**src/rtl/spike_snippet_extractor_pkg.sv**
```systemverilog
// spike_pkg: shared sample/timestamp types and state encoding for the spike processing chain
package spike_pkg;
   localparam int DATA_W = 16;
   localparam int TS_W = 32;
   localparam int DET_LAT_DEF = 3;
   typedef logic signed [DATA_W-1:0] sample_t;
   typedef logic [TS_W-1:0] ts_t;
   typedef enum logic [1:0] {IDLE, CAPTURE, DRAIN} state_t;
endpackage

```
**src/rtl/spike_snippet_extractor_if.sv**
```systemverilog
// spike_snippet_extractor_if: snippet output stream with valid/ready handshake
interface spike_snippet_extractor_if;
   import spike_pkg::*;
   sample_t data;
   logic valid;
   logic ready;
   logic first;
   logic last;
   ts_t ts;
   modport master(output data, valid, first, last, ts, input ready);
   modport slave(input data, valid, first, last, ts, output ready);
endinterface

```
**src/rtl/spike_snippet_extractor_sample_ring.sv**
```systemverilog
// sample_ring: circular sample history with one write port and a registered read port
module sample_ring
   import spike_pkg::*;
#(
   parameter int AW = 5
) (
   input logic clk,
   input logic rst,
   input logic [AW-1:0] wr_addr,
   input sample_t wr_data,
   input logic [AW-1:0] rd_addr,
   output sample_t rd_data
);
   sample_t mem [1<<AW];
   always_ff @(posedge clk) begin
      if (rst) begin
         for (int i = 0; i < (1 << AW); i++) mem[i] <= '0;
         rd_data <= '0;
      end else begin
         mem[wr_addr] <= wr_data;
         rd_data <= mem[rd_addr];
      end
   end
endmodule

```
**src/rtl/spike_snippet_extractor.sv**
```systemverilog
// spike_snippet_extractor: captures a PRE/POST sample window around each accepted spike
// and streams it out tagged with the trigger sample index.
module spike_snippet_extractor
   import spike_pkg::*;
#(
   parameter int PRE = 8,
   parameter int POST = 24,
   parameter int DET_LAT = DET_LAT_DEF,
   parameter int RING_AW = 5,
   parameter int REFRACT = 100
) (
   input logic clk,
   input logic rst,
   input sample_t data_in,
   input logic spike_in,
   spike_snippet_extractor_if.master out,
   output logic [15:0] drop_count,
   output logic busy
);
   localparam int WIN = PRE + POST;
   localparam int KW = $clog2(WIN);
   if ((1 << RING_AW) < PRE + DET_LAT + 2) begin : g_ring_check
      $error("history ring too shallow for PRE + DET_LAT");
   end
   state_t state;
   ts_t n;
   logic spike_q;
   logic [31:0] refr;
   logic [RING_AW-1:0] start;
   logic [KW-1:0] cap_k, rd_k, k;
   logic rd_vld;
   sample_t rd_data;
   sample_t snip [WIN];
   logic trig, accept;
   ts_t trig_ts;
   assign trig = spike_in && !spike_q;
   // refr is checked before this cycle's decrement, so a count of 1 has already expired
   assign accept = trig && state == IDLE && refr < 32'd2;
   assign trig_ts = n - ts_t'(DET_LAT);
   assign busy = state != IDLE;
   sample_ring #(.AW(RING_AW)) u_ring (
      .clk(clk),
      .rst(rst),
      .wr_addr(n[RING_AW-1:0]),
      .wr_data(data_in),
      .rd_addr(start + RING_AW'(cap_k)),
      .rd_data(rd_data)
   );
   always_ff @(posedge clk)
      if (state == CAPTURE && rd_vld) snip[rd_k] <= rd_data;
   always_ff @(posedge clk) begin
      if (rst) begin
         state <= IDLE;
         n <= '0;
         spike_q <= 1'b0;
         refr <= '0;
         drop_count <= '0;
         start <= '0;
         cap_k <= '0;
         rd_k <= '0;
         rd_vld <= 1'b0;
         k <= '0;
         out.valid <= 1'b0;
         out.data <= '0;
         out.first <= 1'b0;
         out.last <= 1'b0;
         out.ts <= '0;
      end else begin
         n <= n + 1'b1;
         spike_q <= spike_in;
         refr <= accept ? 32'(REFRACT) : refr - 32'(refr != '0);
         if (trig && !accept && drop_count != 16'hFFFF) drop_count <= drop_count + 1'b1;
         rd_vld <= state == CAPTURE;
         rd_k <= cap_k;
         case (state)
            IDLE: if (accept) begin
               state <= CAPTURE;
               start <= RING_AW'(trig_ts - ts_t'(PRE));
               out.ts <= trig_ts;
               cap_k <= '0;
            end
            CAPTURE: begin
               cap_k <= cap_k + 1'b1;
               if (rd_vld && rd_k == KW'(WIN - 1)) begin
                  state <= DRAIN;
                  k <= '0;
               end
            end
            DRAIN: if (!out.valid) begin
               out.valid <= 1'b1;
               out.data <= snip[k];
               out.first <= k == '0;
               out.last <= k == KW'(WIN - 1);
            end else if (out.ready) begin
               if (out.last) begin
                  state <= IDLE;
                  out.valid <= 1'b0;
                  out.first <= 1'b0;
                  out.last <= 1'b0;
               end else begin
                  k <= k + 1'b1;
                  out.data <= snip[k + 1'b1];
                  out.first <= 1'b0;
                  out.last <= k + 1'b1 == KW'(WIN - 1);
               end
            end
            default: state <= IDLE;
         endcase
      end
   end
endmodule
```
**src/flat_wrapper.sv**
```systemverilog
// flat-port wrapper written by rule: the top's interface ports become plain ports
module spike_snippet_extractor_flat import spike_pkg::*;
#(
   parameter int PRE = 8,
   parameter int POST = 24,
   parameter int DET_LAT = DET_LAT_DEF,
   parameter int RING_AW = 5,
   parameter int REFRACT = 100
)
  (clk, rst, data_in, spike_in, drop_count, busy, out_data, out_valid, out_first, out_last, out_ts, out_ready);
  spike_snippet_extractor_if out_i ();
  input logic clk;
  input logic rst;
  input sample_t data_in;
  input logic spike_in;
  output logic [15:0] drop_count;
  output logic busy;
  output wire logic [$bits(out_i.data)-1:0] out_data;
  output wire logic [$bits(out_i.valid)-1:0] out_valid;
  output wire logic [$bits(out_i.first)-1:0] out_first;
  output wire logic [$bits(out_i.last)-1:0] out_last;
  output wire logic [$bits(out_i.ts)-1:0] out_ts;
  input wire logic [$bits(out_i.ready)-1:0] out_ready;
  assign out_data = out_i.data;
  assign out_valid = out_i.valid;
  assign out_first = out_i.first;
  assign out_last = out_i.last;
  assign out_ts = out_i.ts;
  assign out_i.ready = out_ready;
  spike_snippet_extractor #(.PRE(PRE), .POST(POST), .DET_LAT(DET_LAT), .RING_AW(RING_AW), .REFRACT(REFRACT)) u_core (.clk(clk), .rst(rst), .data_in(data_in), .spike_in(spike_in), .out(out_i), .drop_count(drop_count), .busy(busy));
endmodule
```
**config.mk**
```make
export PLATFORM = asap7
export DESIGN_NAME = spike_snippet_extractor_flat
export DESIGN_NICKNAME = d
export VERILOG_FILES = /design/src/rtl/spike_snippet_extractor_pkg.sv /design/src/rtl/spike_snippet_extractor_if.sv /design/src/rtl/spike_snippet_extractor_sample_ring.sv /design/src/rtl/spike_snippet_extractor.sv /design/src/flat_wrapper.sv
export SDC_FILE = /design/constraint.sdc
export NUM_CORES = 2
export LEC_CHECK = 0
export BUFFER_PORTS_ARGS = -buffer_cell BUFx3_ASAP7_75t_R
export CORE_MARGIN = 1
export CORE_UTILIZATION = 35
export CORNER = TC
export CTS_CLUSTER_DIAMETER = 40
export DETAILED_ROUTE_END_ITERATION = 16
export GPL_ROUTABILITY_DRIVEN = 0
export REMOVE_ABC_BUFFERS = 1
export SYNTH_ARGS = -nofsm -noshare
export SYNTH_HDL_FRONTEND = slang
export SYNTH_HIERARCHICAL = 1
export SYNTH_MINIMUM_KEEP_SIZE = 0
export SYNTH_SLANG_ARGS = --single-unit
```
**constraint.sdc**
```tcl
# times in ps, capacitances in fF
create_clock -name clk -period 430 [get_ports clk]
set_input_delay 21.5 -clock clk [delete_from_list [all_inputs] [get_ports clk]]
set_output_delay 21.5 -clock clk [all_outputs]
set_load 5 [all_outputs]
```
**asap7_excerpts/config.mk**
```make
# Excerpt of asap7/config.mk
# The design's config.mk overrides what is set with ?=.
export DONT_USE_CELLS          = *x1p*_ASAP7* *xp*_ASAP7*
export DONT_USE_CELLS          += SDF* ICG*
export PLACE_DENSITY ?= 0.60
export MIN_ROUTING_LAYER       ?= M2
export MIN_CLK_ROUTING_LAYER   ?= M4
export MAX_ROUTING_LAYER       ?= M7
```
**asap7_excerpts/tech.lef**
```lef
# Excerpt of asap7/lef/asap7_tech_1x_201209.lef
LAYER M1
  TYPE ROUTING ;
  DIRECTION VERTICAL ;
  PITCH 0.036 ;
  WIDTH 0.018 ;
END M1
LAYER M2
  TYPE ROUTING ;
  DIRECTION HORIZONTAL ;
  WIDTH 0.018 ;
  PITCH 0.045 0.036 ;
END M2
LAYER M3
  TYPE ROUTING ;
  DIRECTION VERTICAL ;
  PITCH 0.036 ;
  WIDTH 0.018 ;
END M3
LAYER M4
  TYPE ROUTING ;
  DIRECTION HORIZONTAL ;
  PITCH 0.048 ;
  WIDTH 0.024 ;
END M4
LAYER M5
  TYPE ROUTING ;
  DIRECTION VERTICAL ;
  PITCH 0.048 ;
  WIDTH 0.024 ;
END M5
LAYER M6
  TYPE ROUTING ;
  DIRECTION HORIZONTAL ;
  PITCH 0.064 ;
  WIDTH 0.032 ;
END M6
LAYER M7
  TYPE ROUTING ;
  DIRECTION VERTICAL ;
  PITCH 0.064 ;
  WIDTH 0.032 ;
  TYPE ROUTING ;
  DIRECTION VERTICAL ;
END M7
# Excerpt of asap7/lef/asap7sc7p5t_28_R_1x_220121a.lef
SITE asap7sc7p5t
  CLASS CORE ;
  SIZE 0.054 BY 0.270 ;
END asap7sc7p5t
```
**asap7_excerpts/setRC.tcl**
```tcl
# Excerpt of asap7/setRC.tcl
# Resistance in kohm and capacitance in fF, per um of wire. Final timing uses extracted values instead.
set_layer_rc -layer M2 -resistance 4.62311E-02 -capacitance 1.84542E-01
set_layer_rc -layer M3 -resistance 3.63251E-02 -capacitance 1.53955E-01
set_layer_rc -layer M4 -resistance 2.03083E-02 -capacitance 1.89434E-01
set_layer_rc -layer M5 -resistance 1.93005E-02 -capacitance 1.71593E-01
set_layer_rc -layer M6 -resistance 1.18619E-02 -capacitance 1.76146E-01
set_layer_rc -layer M7 -resistance 1.25311E-02 -capacitance 1.47030E-01
set_wire_rc -signal -resistance 3.23151E-02 -capacitance 1.73323E-01
set_wire_rc -clock -resistance 5.13971E-02 -capacitance 1.44549E-01
```
**asap7_excerpts/cells.lib**
```liberty
/* Parts of the Liberty data used for synthesis and timing (excerpt, values as in the source).
   Cells: for some kinds of gate, the type with the most total area after synthesis. It also covers
   part of the worst setup path after layout. Delay tables are given for some arcs of that path, cut
   to the rows and columns near its slews and loads. Of an arc's conditions, only those that set its
   delay on the path are kept. Units and nominal conditions, the same in each file, are given once.
   Other cells, attributes and tables are omitted. */
/* asap7/lib/NLDM/asap7sc7p5t_AO_RVT_TT_nldm_211120.lib.gz */
library (asap7sc7p5t_AO_RVT_TT_nldm_211120) {
  delay_model : table_lookup;
  capacitive_load_unit (1,ff);
  leakage_power_unit : "1pW";
  time_unit : "1ps";
  voltage_unit : "1V";
  input_threshold_pct_fall : 50;
  input_threshold_pct_rise : 50;
  nom_temperature : 25;
  nom_voltage : 0.7;
  output_threshold_pct_fall : 50;
  output_threshold_pct_rise : 50;
  slew_lower_threshold_pct_fall : 10;
  slew_lower_threshold_pct_rise : 10;
  slew_upper_threshold_pct_fall : 90;
  slew_upper_threshold_pct_rise : 90;
  operating_conditions (PVT_0P7V_25C) {
    process : 1;
    temperature : 25;
    voltage : 0.7;
  }
  lu_table_template (delay_template_7x7_x1) {
    variable_1 : input_net_transition;
    variable_2 : total_output_net_capacitance;
  }
  cell (AO21x1_ASAP7_75t_R) {
    area : 0.08748;
    leakage_power () {
      value : 121.333;
    }
    pin (Y) {
      direction : output;
      function : "(A1 * A2) + (B)";
    }
    pin (A1) {
      direction : input;
      capacitance : 0.556025;
      rise_capacitance : 0.556025;
      fall_capacitance : 0.547479;
    }
    pin (A2) {
      direction : input;
      capacitance : 0.57002;
      rise_capacitance : 0.57002;
      fall_capacitance : 0.56961;
    }
    pin (B) {
      direction : input;
      capacitance : 0.570737;
      rise_capacitance : 0.56451;
      fall_capacitance : 0.570737;
    }
  }
  cell (AO222x2_ASAP7_75t_R) {
    area : 0.17496;
    pin (Y) {
      direction : output;
      function : "(A1 * A2) + (B1 * B2) + (C1 * C2)";
      timing () {
        related_pin : "A2";
        timing_sense : positive_unate;
        timing_type : combinational;
        when : "(A1 * B1 * !B2 * C1 * !C2)";
        cell_fall (delay_template_7x7_x1) {
          index_1 ("5, 10, 20");
          index_2 ("1.44, 2.88");
          values ( \
            "43.5542, 47.9791", \
            "44.8763, 49.3274", \
            "47.1198, 51.5539" \
          );
        }
      }
    }
    pin (A1) {
      direction : input;
      capacitance : 0.547959;
      rise_capacitance : 0.540763;
      fall_capacitance : 0.547959;
    }
    pin (A2) {
      direction : input;
      capacitance : 0.514666;
      rise_capacitance : 0.51466;
      fall_capacitance : 0.514666;
    }
    pin (B1) {
      direction : input;
      capacitance : 0.544398;
      rise_capacitance : 0.537763;
      fall_capacitance : 0.544398;
    }
    pin (B2) {
      direction : input;
      capacitance : 0.499046;
      rise_capacitance : 0.499046;
      fall_capacitance : 0.497786;
    }
    pin (C1) {
      direction : input;
      capacitance : 0.589144;
      rise_capacitance : 0.589144;
      fall_capacitance : 0.588244;
    }
    pin (C2) {
      direction : input;
      capacitance : 0.545787;
      rise_capacitance : 0.545787;
      fall_capacitance : 0.538596;
    }
  }
}
/* asap7/lib/NLDM/asap7sc7p5t_INVBUF_RVT_TT_nldm_220122.lib.gz */
library (asap7sc7p5t_INVBUF_RVT_TT_nldm_211120) {
  lu_table_template (delay_template_7x7_x1) {
    variable_1 : input_net_transition;
    variable_2 : total_output_net_capacitance;
  }
  cell (BUFx2_ASAP7_75t_R) {
    area : 0.0729;
    leakage_power () {
      value : 136.426;
    }
    pin (Y) {
      direction : output;
      function : "A";
    }
    pin (A) {
      direction : input;
      capacitance : 0.534279;
      rise_capacitance : 0.534279;
      fall_capacitance : 0.53423;
    }
  }
  cell (INVx4_ASAP7_75t_R) {
    area : 0.08748;
    pin (Y) {
      direction : output;
      function : "!A";
      timing () {
        related_pin : "A";
        timing_sense : negative_unate;
        timing_type : combinational;
        cell_rise (delay_template_7x7_x1) {
          index_1 ("40, 80, 160");
          index_2 ("2.88, 5.76, 11.52");
          values ( \
            "14.9641, 20.2065, 28.0286", \
            "20.1329, 27.3178, 38.2356", \
            "27.1464, 37.1948, 52.3909" \
          );
        }
      }
    }
    pin (A) {
      direction : input;
      capacitance : 2.33645;
      rise_capacitance : 2.3361;
      fall_capacitance : 2.33645;
    }
  }
}
/* asap7/lib/NLDM/asap7sc7p5t_OA_RVT_TT_nldm_211120.lib.gz */
library (asap7sc7p5t_OA_RVT_TT_nldm_211120) {
  cell (OA21x2_ASAP7_75t_R) {
    area : 0.10206;
    leakage_power () {
      value : 177.822;
    }
    pin (Y) {
      direction : output;
      function : "(A1 * B) + (A2 * B)";
    }
    pin (A1) {
      direction : input;
      capacitance : 0.554684;
      rise_capacitance : 0.547145;
      fall_capacitance : 0.554684;
    }
    pin (A2) {
      direction : input;
      capacitance : 0.584891;
      rise_capacitance : 0.583924;
      fall_capacitance : 0.584891;
    }
    pin (B) {
      direction : input;
      capacitance : 0.572654;
      rise_capacitance : 0.572654;
      fall_capacitance : 0.565111;
    }
  }
}
/* asap7/lib/NLDM/asap7sc7p5t_SEQ_RVT_TT_nldm_220123.lib */
library (asap7sc7p5t_SEQ_RVT_TT_nldm_220123) {
  cell (DFFHQNx1_ASAP7_75t_R) {
    area : 0.2916;
    leakage_power () {
      value : 229.737;
    }
    pin (QN) {
      direction : output;
      function : "IQN";
    }
    pin (CLK) {
      direction : input;
      capacitance : 0.474736;
      rise_capacitance : 0.474467;
      fall_capacitance : 0.474736;
    }
    pin (D) {
      direction : input;
      capacitance : 0.558822;
      rise_capacitance : 0.558822;
      fall_capacitance : 0.555706;
    }
    ff (IQN,IQNN) {
      clocked_on : "CLK";
      next_state : "!D";
    }
  }
}
/* asap7/lib/NLDM/asap7sc7p5t_SIMPLE_RVT_TT_nldm_211120.lib.gz */
library (asap7sc7p5t_SIMPLE_RVT_TT_nldm_211120) {
  lu_table_template (delay_template_7x7_x1) {
    variable_1 : input_net_transition;
    variable_2 : total_output_net_capacitance;
  }
  cell (FAx1_ASAP7_75t_R) {
    area : 0.20412;
    pin (CON) {
      direction : output;
      function : "(!A * !B) + (!A * !CI) + (!B * !CI)";
    }
    pin (SN) {
      direction : output;
      function : "(A * B * !CI) + (A * !B * CI) + (!A * B * CI) + (!A * !B * !CI)";
      timing () {
        related_pin : "A";
        timing_sense : non_unate;
        timing_type : combinational;
        cell_fall (delay_template_7x7_x1) {
          index_1 ("20, 40, 80");
          index_2 ("1.44, 2.88, 5.76");
          values ( \
            "55.8425, 82.9065, 136.755", \
            "61.0362, 88.2461, 142.136", \
            "70.3093, 98.3887, 152.604" \
          );
        }
      }
    }
    pin (A) {
      direction : input;
      capacitance : 1.82696;
      rise_capacitance : 1.82329;
      fall_capacitance : 1.82696;
    }
    pin (B) {
      direction : input;
      capacitance : 1.99671;
      rise_capacitance : 1.99586;
      fall_capacitance : 1.99671;
    }
    pin (CI) {
      direction : input;
      capacitance : 1.49446;
      rise_capacitance : 1.4923;
      fall_capacitance : 1.49446;
    }
  }
  cell (NOR2x1_ASAP7_75t_R) {
    area : 0.08748;
    leakage_power () {
      value : 82.0628;
    }
    pin (Y) {
      direction : output;
      function : "(!A * !B)";
    }
    pin (A) {
      direction : input;
      capacitance : 1.00136;
      rise_capacitance : 0.963743;
      fall_capacitance : 1.00136;
    }
    pin (B) {
      direction : input;
      capacitance : 1.01718;
      rise_capacitance : 1.01718;
      fall_capacitance : 1.01471;
    }
  }
  cell (OR2x2_ASAP7_75t_R) {
    area : 0.08748;
    pin (Y) {
      direction : output;
      function : "(A) + (B)";
      timing () {
        related_pin : "A";
        timing_sense : positive_unate;
        timing_type : combinational;
        cell_rise (delay_template_7x7_x1) {
          index_1 ("80, 160");
          index_2 ("1.44, 2.88");
          values ( \
            "38.0545, 41.5903", \
            "49.3226, 53.1537" \
          );
        }
      }
    }
    pin (A) {
      direction : input;
      capacitance : 0.506717;
      rise_capacitance : 0.495458;
      fall_capacitance : 0.506717;
    }
    pin (B) {
      direction : input;
      capacitance : 0.520764;
      rise_capacitance : 0.520764;
      fall_capacitance : 0.519559;
    }
  }
}
```
== Use of the excerpt's cells after synthesis ==
Cells by type
  DFFHQNx1: count 1197, area 349.045 um2
  AO21x1: count 776, area 67.884 um2
  OA21x2: count 618, area 63.073 um2
  NOR2x1: count 593, area 51.876 um2
  BUFx2: count 656, area 47.822 um2
  OR2x2: count 152, area 13.297 um2
  AO222x2: count 16, area 2.799 um2
  FAx1: count 3, area 0.612 um2
  types not in the excerpt (33): count 3180, area 308.061 um2
  all cells: count 7191, area 904.470 um2

== Cell delays on the worst setup path of the routed design ==
With extracted wires. A load is pins plus wire; the timer also models wire resistance, so a delay can differ from the table's value at that load.
Launch
  path type: reg2reg
  launch clock arrival: 102.8 ps
Arcs
  DFFHQNx1: pins CLK->QN, transitions rise->fall, wire delay to the input 0.0 ps, input slew 15.6 ps, fanout 2, load 1.79 fF, arc delay 56.2 ps, arrival at the output 159.1 ps
  NOR2x1: pins A->Y, transitions fall->rise, wire delay to the input 0.1 ps, input slew 27.9 ps, fanout 1, load 1.94 fF, arc delay 20.3 ps, arrival at the output 179.4 ps
  FAx1: pins A->SN, transitions rise->fall, wire delay to the input 0.2 ps, input slew 25.5 ps, fanout 1, load 2.37 fF, arc delay 74.4 ps, arrival at the output 254.0 ps
  INVx4: pins A->Y, transitions fall->rise, wire delay to the input 0.2 ps, input slew 73.7 ps, fanout 2, load 3.16 fF, arc delay 19.9 ps, arrival at the output 274.0 ps
  BUFx12f: pins A->Y, transitions rise->rise, wire delay to the input 0.3 ps, input slew 23.4 ps, fanout 9, load 19.72 fF, arc delay 21.7 ps, arrival at the output 296.0 ps
  BUFx24: pins A->Y, transitions rise->rise, wire delay to the input 11.2 ps, input slew 41.5 ps, fanout 38, load 35.05 fF, arc delay 34.6 ps, arrival at the output 341.8 ps
  OR2x2: pins A->Y, transitions rise->rise, wire delay to the input 24.7 ps, input slew 81.3 ps, fanout 1, load 1.34 fF, arc delay 38.0 ps, arrival at the output 404.4 ps
  OAI21x1: pins B->Y, transitions rise->fall, wire delay to the input 0.1 ps, input slew 12.7 ps, fanout 1, load 0.62 fF, arc delay 10.2 ps, arrival at the output 414.7 ps
  AO222x2: pins A2->Y, transitions fall->fall, wire delay to the input 0.0 ps, input slew 15.3 ps, fanout 1, load 0.85 fF, arc delay 44.2 ps, arrival at the output 459.0 ps
  OA21x2: pins A1->Y, transitions fall->fall, wire delay to the input 0.1 ps, input slew 13.5 ps, fanout 1, load 3.06 fF, arc delay 29.4 ps, arrival at the output 488.5 ps
  OA211x2: pins C->Y, transitions fall->fall, wire delay to the input 1.2 ps, input slew 19.7 ps, fanout 1, load 0.65 fF, arc delay 39.8 ps, arrival at the output 529.4 ps
End of the path
  data arrival time: 529.5 ps
  data required time: 521.8 ps
  path slack: -7.7 ps

==> qor.yml <==
run_status:
  run_status: "finished with violations"
  violations: "setup timing"
yosys:
  ys_dominant_reg_cell: "DFFHQNx1"
  ys_warn_count: 34
  ys_seq_elements: 1197
  synth_cells: 7191
  synth.distinct_cells: 41
  syn_area_um2: 904.5
  syn_area_per_cell_um2: 0.1258
  async_flop_share_pct: 0
  ys_seq_area_share_pct: 38.59
hold_path:
  hp-class: "input port to register"
  min_path_cells: 5
placement:
  pre_cts_ws_ps: -10.67
  dpl.cell_count: 7416
  dpl.hpwl_um: 16000
  placed_area_um2: 908.6
  port_buffers: 87
cts:
  cts.clk_slew.worst_paths_ps: 20
  clkLatencyLatePin_ps: 108
  cts_sinks: 1197
  htree_levels: 3
  cts-root-buf: "BUFx16f"
  cts_buffers: 72
  cts_tree: "done"
  clk_path_buf_depth: 3
finish:
  finalNonFillerCells: 7638
  final_nets: 7041
  postLayoutCoreUtil_pct: 37.43
  flow.area_growth_from_synthesis_pct: 6.072
  fin_area_um2: 959.4
  multi_input_area_um2: 477.4
  nFillCells: 11710
  diodes: 0
  drive_gt1_share_pct: 31.19
  seqCellArea_um2: 349.2
drt:
  drc: 0
  wl_per_cell_um: 3.332
  first_iter_violations: 1944
  drtAntennaViolNets: 0
  m3_length_um: 12480
  drtPass1Iterations: 5
  m2Wirelength_um: 9719
  wl_m4_um: 2635
  vias: 66930
  routed_wl_um: 25450
  routed_via_density: 8.763
floorplanning:
  die_h_um: 52.84
  pin_count: 88
  die_w_um: 52.84
  core_um2: 2563
  die_area_um2: 2792
  initial_core_util_pct: 35.29
  rows: 187
sta:
  setup_ws_ps: -7.670
  slew_viol_final: 0
  fmax_ghz: 2.285
  rsz0062_at_grt: "true"
  max-slew-margin-rel_pct: 9.076
  finalClockSkew_ps: 14.24
  fin_crit_sh_pct: 101.8
  hold_viol_final: 0
  worst_pin_slew_ps: 291.0
  setup_violations: 2
  hold_slack_ps: 13.92
  final.min_clock_period_ps: 437.7
grt:
  grt.total_usage_pct: 10.47
  grt_overflow: 0
  grt_max_degree: 97
  grt_pass1_vias: 56140
  grt_pass1_wl_um: 35950
pwr:
  leakage_nw: 1059
  power.density_nw_per_um2: 9908
  vdd_drop_max_v: 0.005101
setup_path:
  cp_num_buf_inv: 3
  crit_family: "compound AO/OA/AOI/OAI gates"
  crit_type: "register to register"
  crit_cells: 10
  crit_path_top_delay_cell: "FAx1"
  endpoint_kind: "register"
  path_cells: "NOR2x1, FAx1, INVx4, BUFx12f, BUFx24, OR2x2, OAI21x1, AO222x2, OA21x2, OA211x2"
  required_ps: 522
  critical-path-max-stage-delay_ps: 74
  rr_worst_depth: 10
  crit_fanout: 38
  critPathLaunchType: "register"
  cp.arrival_ps: 529
job:
  cap_violations: 0
-- cell families (layout without fill, tap and decap cells) --
kind of cell	count (synthesis)	in the layout	synth area share, %
AND/OR/NAND/NOR	1977	1978	19.44
adder cells (fa/ha/maj)	3	3	0.06770
flip-flops	1197	1197	38.59
buffers and inverters	1272	1155	8.685
AO/OA/AOI/OAI	2688	2688	32.26
XOR/XNOR	54	54	0.9575
-- cells in the final DEF, fill, tap and decap left out, drive strengths merged, types with 45 or more instances in the layout --
cell type / netlist / routed
OR4: 76 / 76
AND3: 135 / 135
NAND2: 544 / 544
OAI21: 450 / 450
AND2: 205 / 206
OA21: 618 / 618
NOR2: 593 / 593
OR2: 152 / 152
AOI211: 45 / 45
AO21: 776 / 776
AO221: 81 / 81
AO32: 113 / 113
OR3: 210 / 210
OA211: 470 / 470
DFFHQN: 1197 / 1197
INV: 546 / 559
BUF: 726 / 584
-- report_power, final --
group	switching [mW]	internal, mW
Sequential	0.114	3.55
Clock	1.34	1.94
Combinational	1.45	1.11
-- stage by stage --
stage                     power (mW)  setup TNS, ps
after global routing           9.705         -57.53
after CTS                      9.428              0
after detailed placement       6.206         -43.09
after global placement         6.194         -72.93
final                          9.506         -9.428
after floorplan                5.386         -78368
-- worst paths after layout --
path / to / from / slack, ps
setup / recovery: u_core/u_ring/rd_data[7] / u_core/out.ts[0] / -8
hold / removal: u_core/u_ring/mem[15][10] / data_in[10] / 14
hold reg to reg: u_core/rd_k[2] / u_core/cap_k[2] / 56
setup reg to reg: u_core/u_ring/rd_data[7] / u_core/out.ts[0] / -8
-- synth_stat cells, drive strengths merged (44+ instances only) --
cell type	number	area, um2
OR3	210	18.37
OAI21	450	52.49
AO21	776	67.88
AO32	113	13.18
INV	546	23.94
BUF	726	54.62
NOR2	593	51.88
OR4	76	7.757
AND2	205	17.93
OR2	152	13.30
AO221	81	11.81
OA211	470	54.82
AND3	135	11.81
OA21	618	63.07
NAND2	544	47.59
XNOR2	44	7.057
DFFHQN	1197	349.0
AOI211	45	7.873
-- timing repair --
item,CTS,global route
resized for setup,3,22
endpoints found under the hold margin,535,0
hold buffers,79,0
gates cloned,0,2
setup endpoints to repair,16,14
setup buffers,2,8
pin swaps,1,22
-- flip-flops by register name, summed over array words and instances (netlist names), 16 cells and up, named ones only --
| name | count |
|---|---|
| u_core/out.ts | 32 |
| u_core/out.data | 16 |
| u_core/drop_count | 16 |
| u_core/snip | 512 |
| u_core/n | 32 |
| u_core/u_ring/rd_data | 16 |
| u_core/u_ring/mem | 512 |
| u_core/refr | 32 |
-- layout make-up --
type,instances,area share [%]
timing repair buffer,478,5.172
inverter,546,2.524
tap,563,1.711
sequential,1197,36.40
multi-input combinational,4723,49.76
clock inverter,25,0.6170
clock buffer,106,3.816
-- worst min-delay path, stage by stage --
cell,delay [ps]
BUFx2,15
BUFx2,17
BUFx2,17
BUFx3,26
OA21x2,30
-- per-layer routing --
metal | track usage (%) | part of all wire (%) | vias up
M1 | - | - | 24470
M2 | 25.02 | 38 | 37600
M3 | 21.65 | 49 | 4468
M4 | 2.371 | 10 | 390
M5 | 1.739 | 2.4 | 8
M6 | 0 | 0.024 | 4
M7 | 0 | 0.020 | -
(Power assumes the default switching activity.)
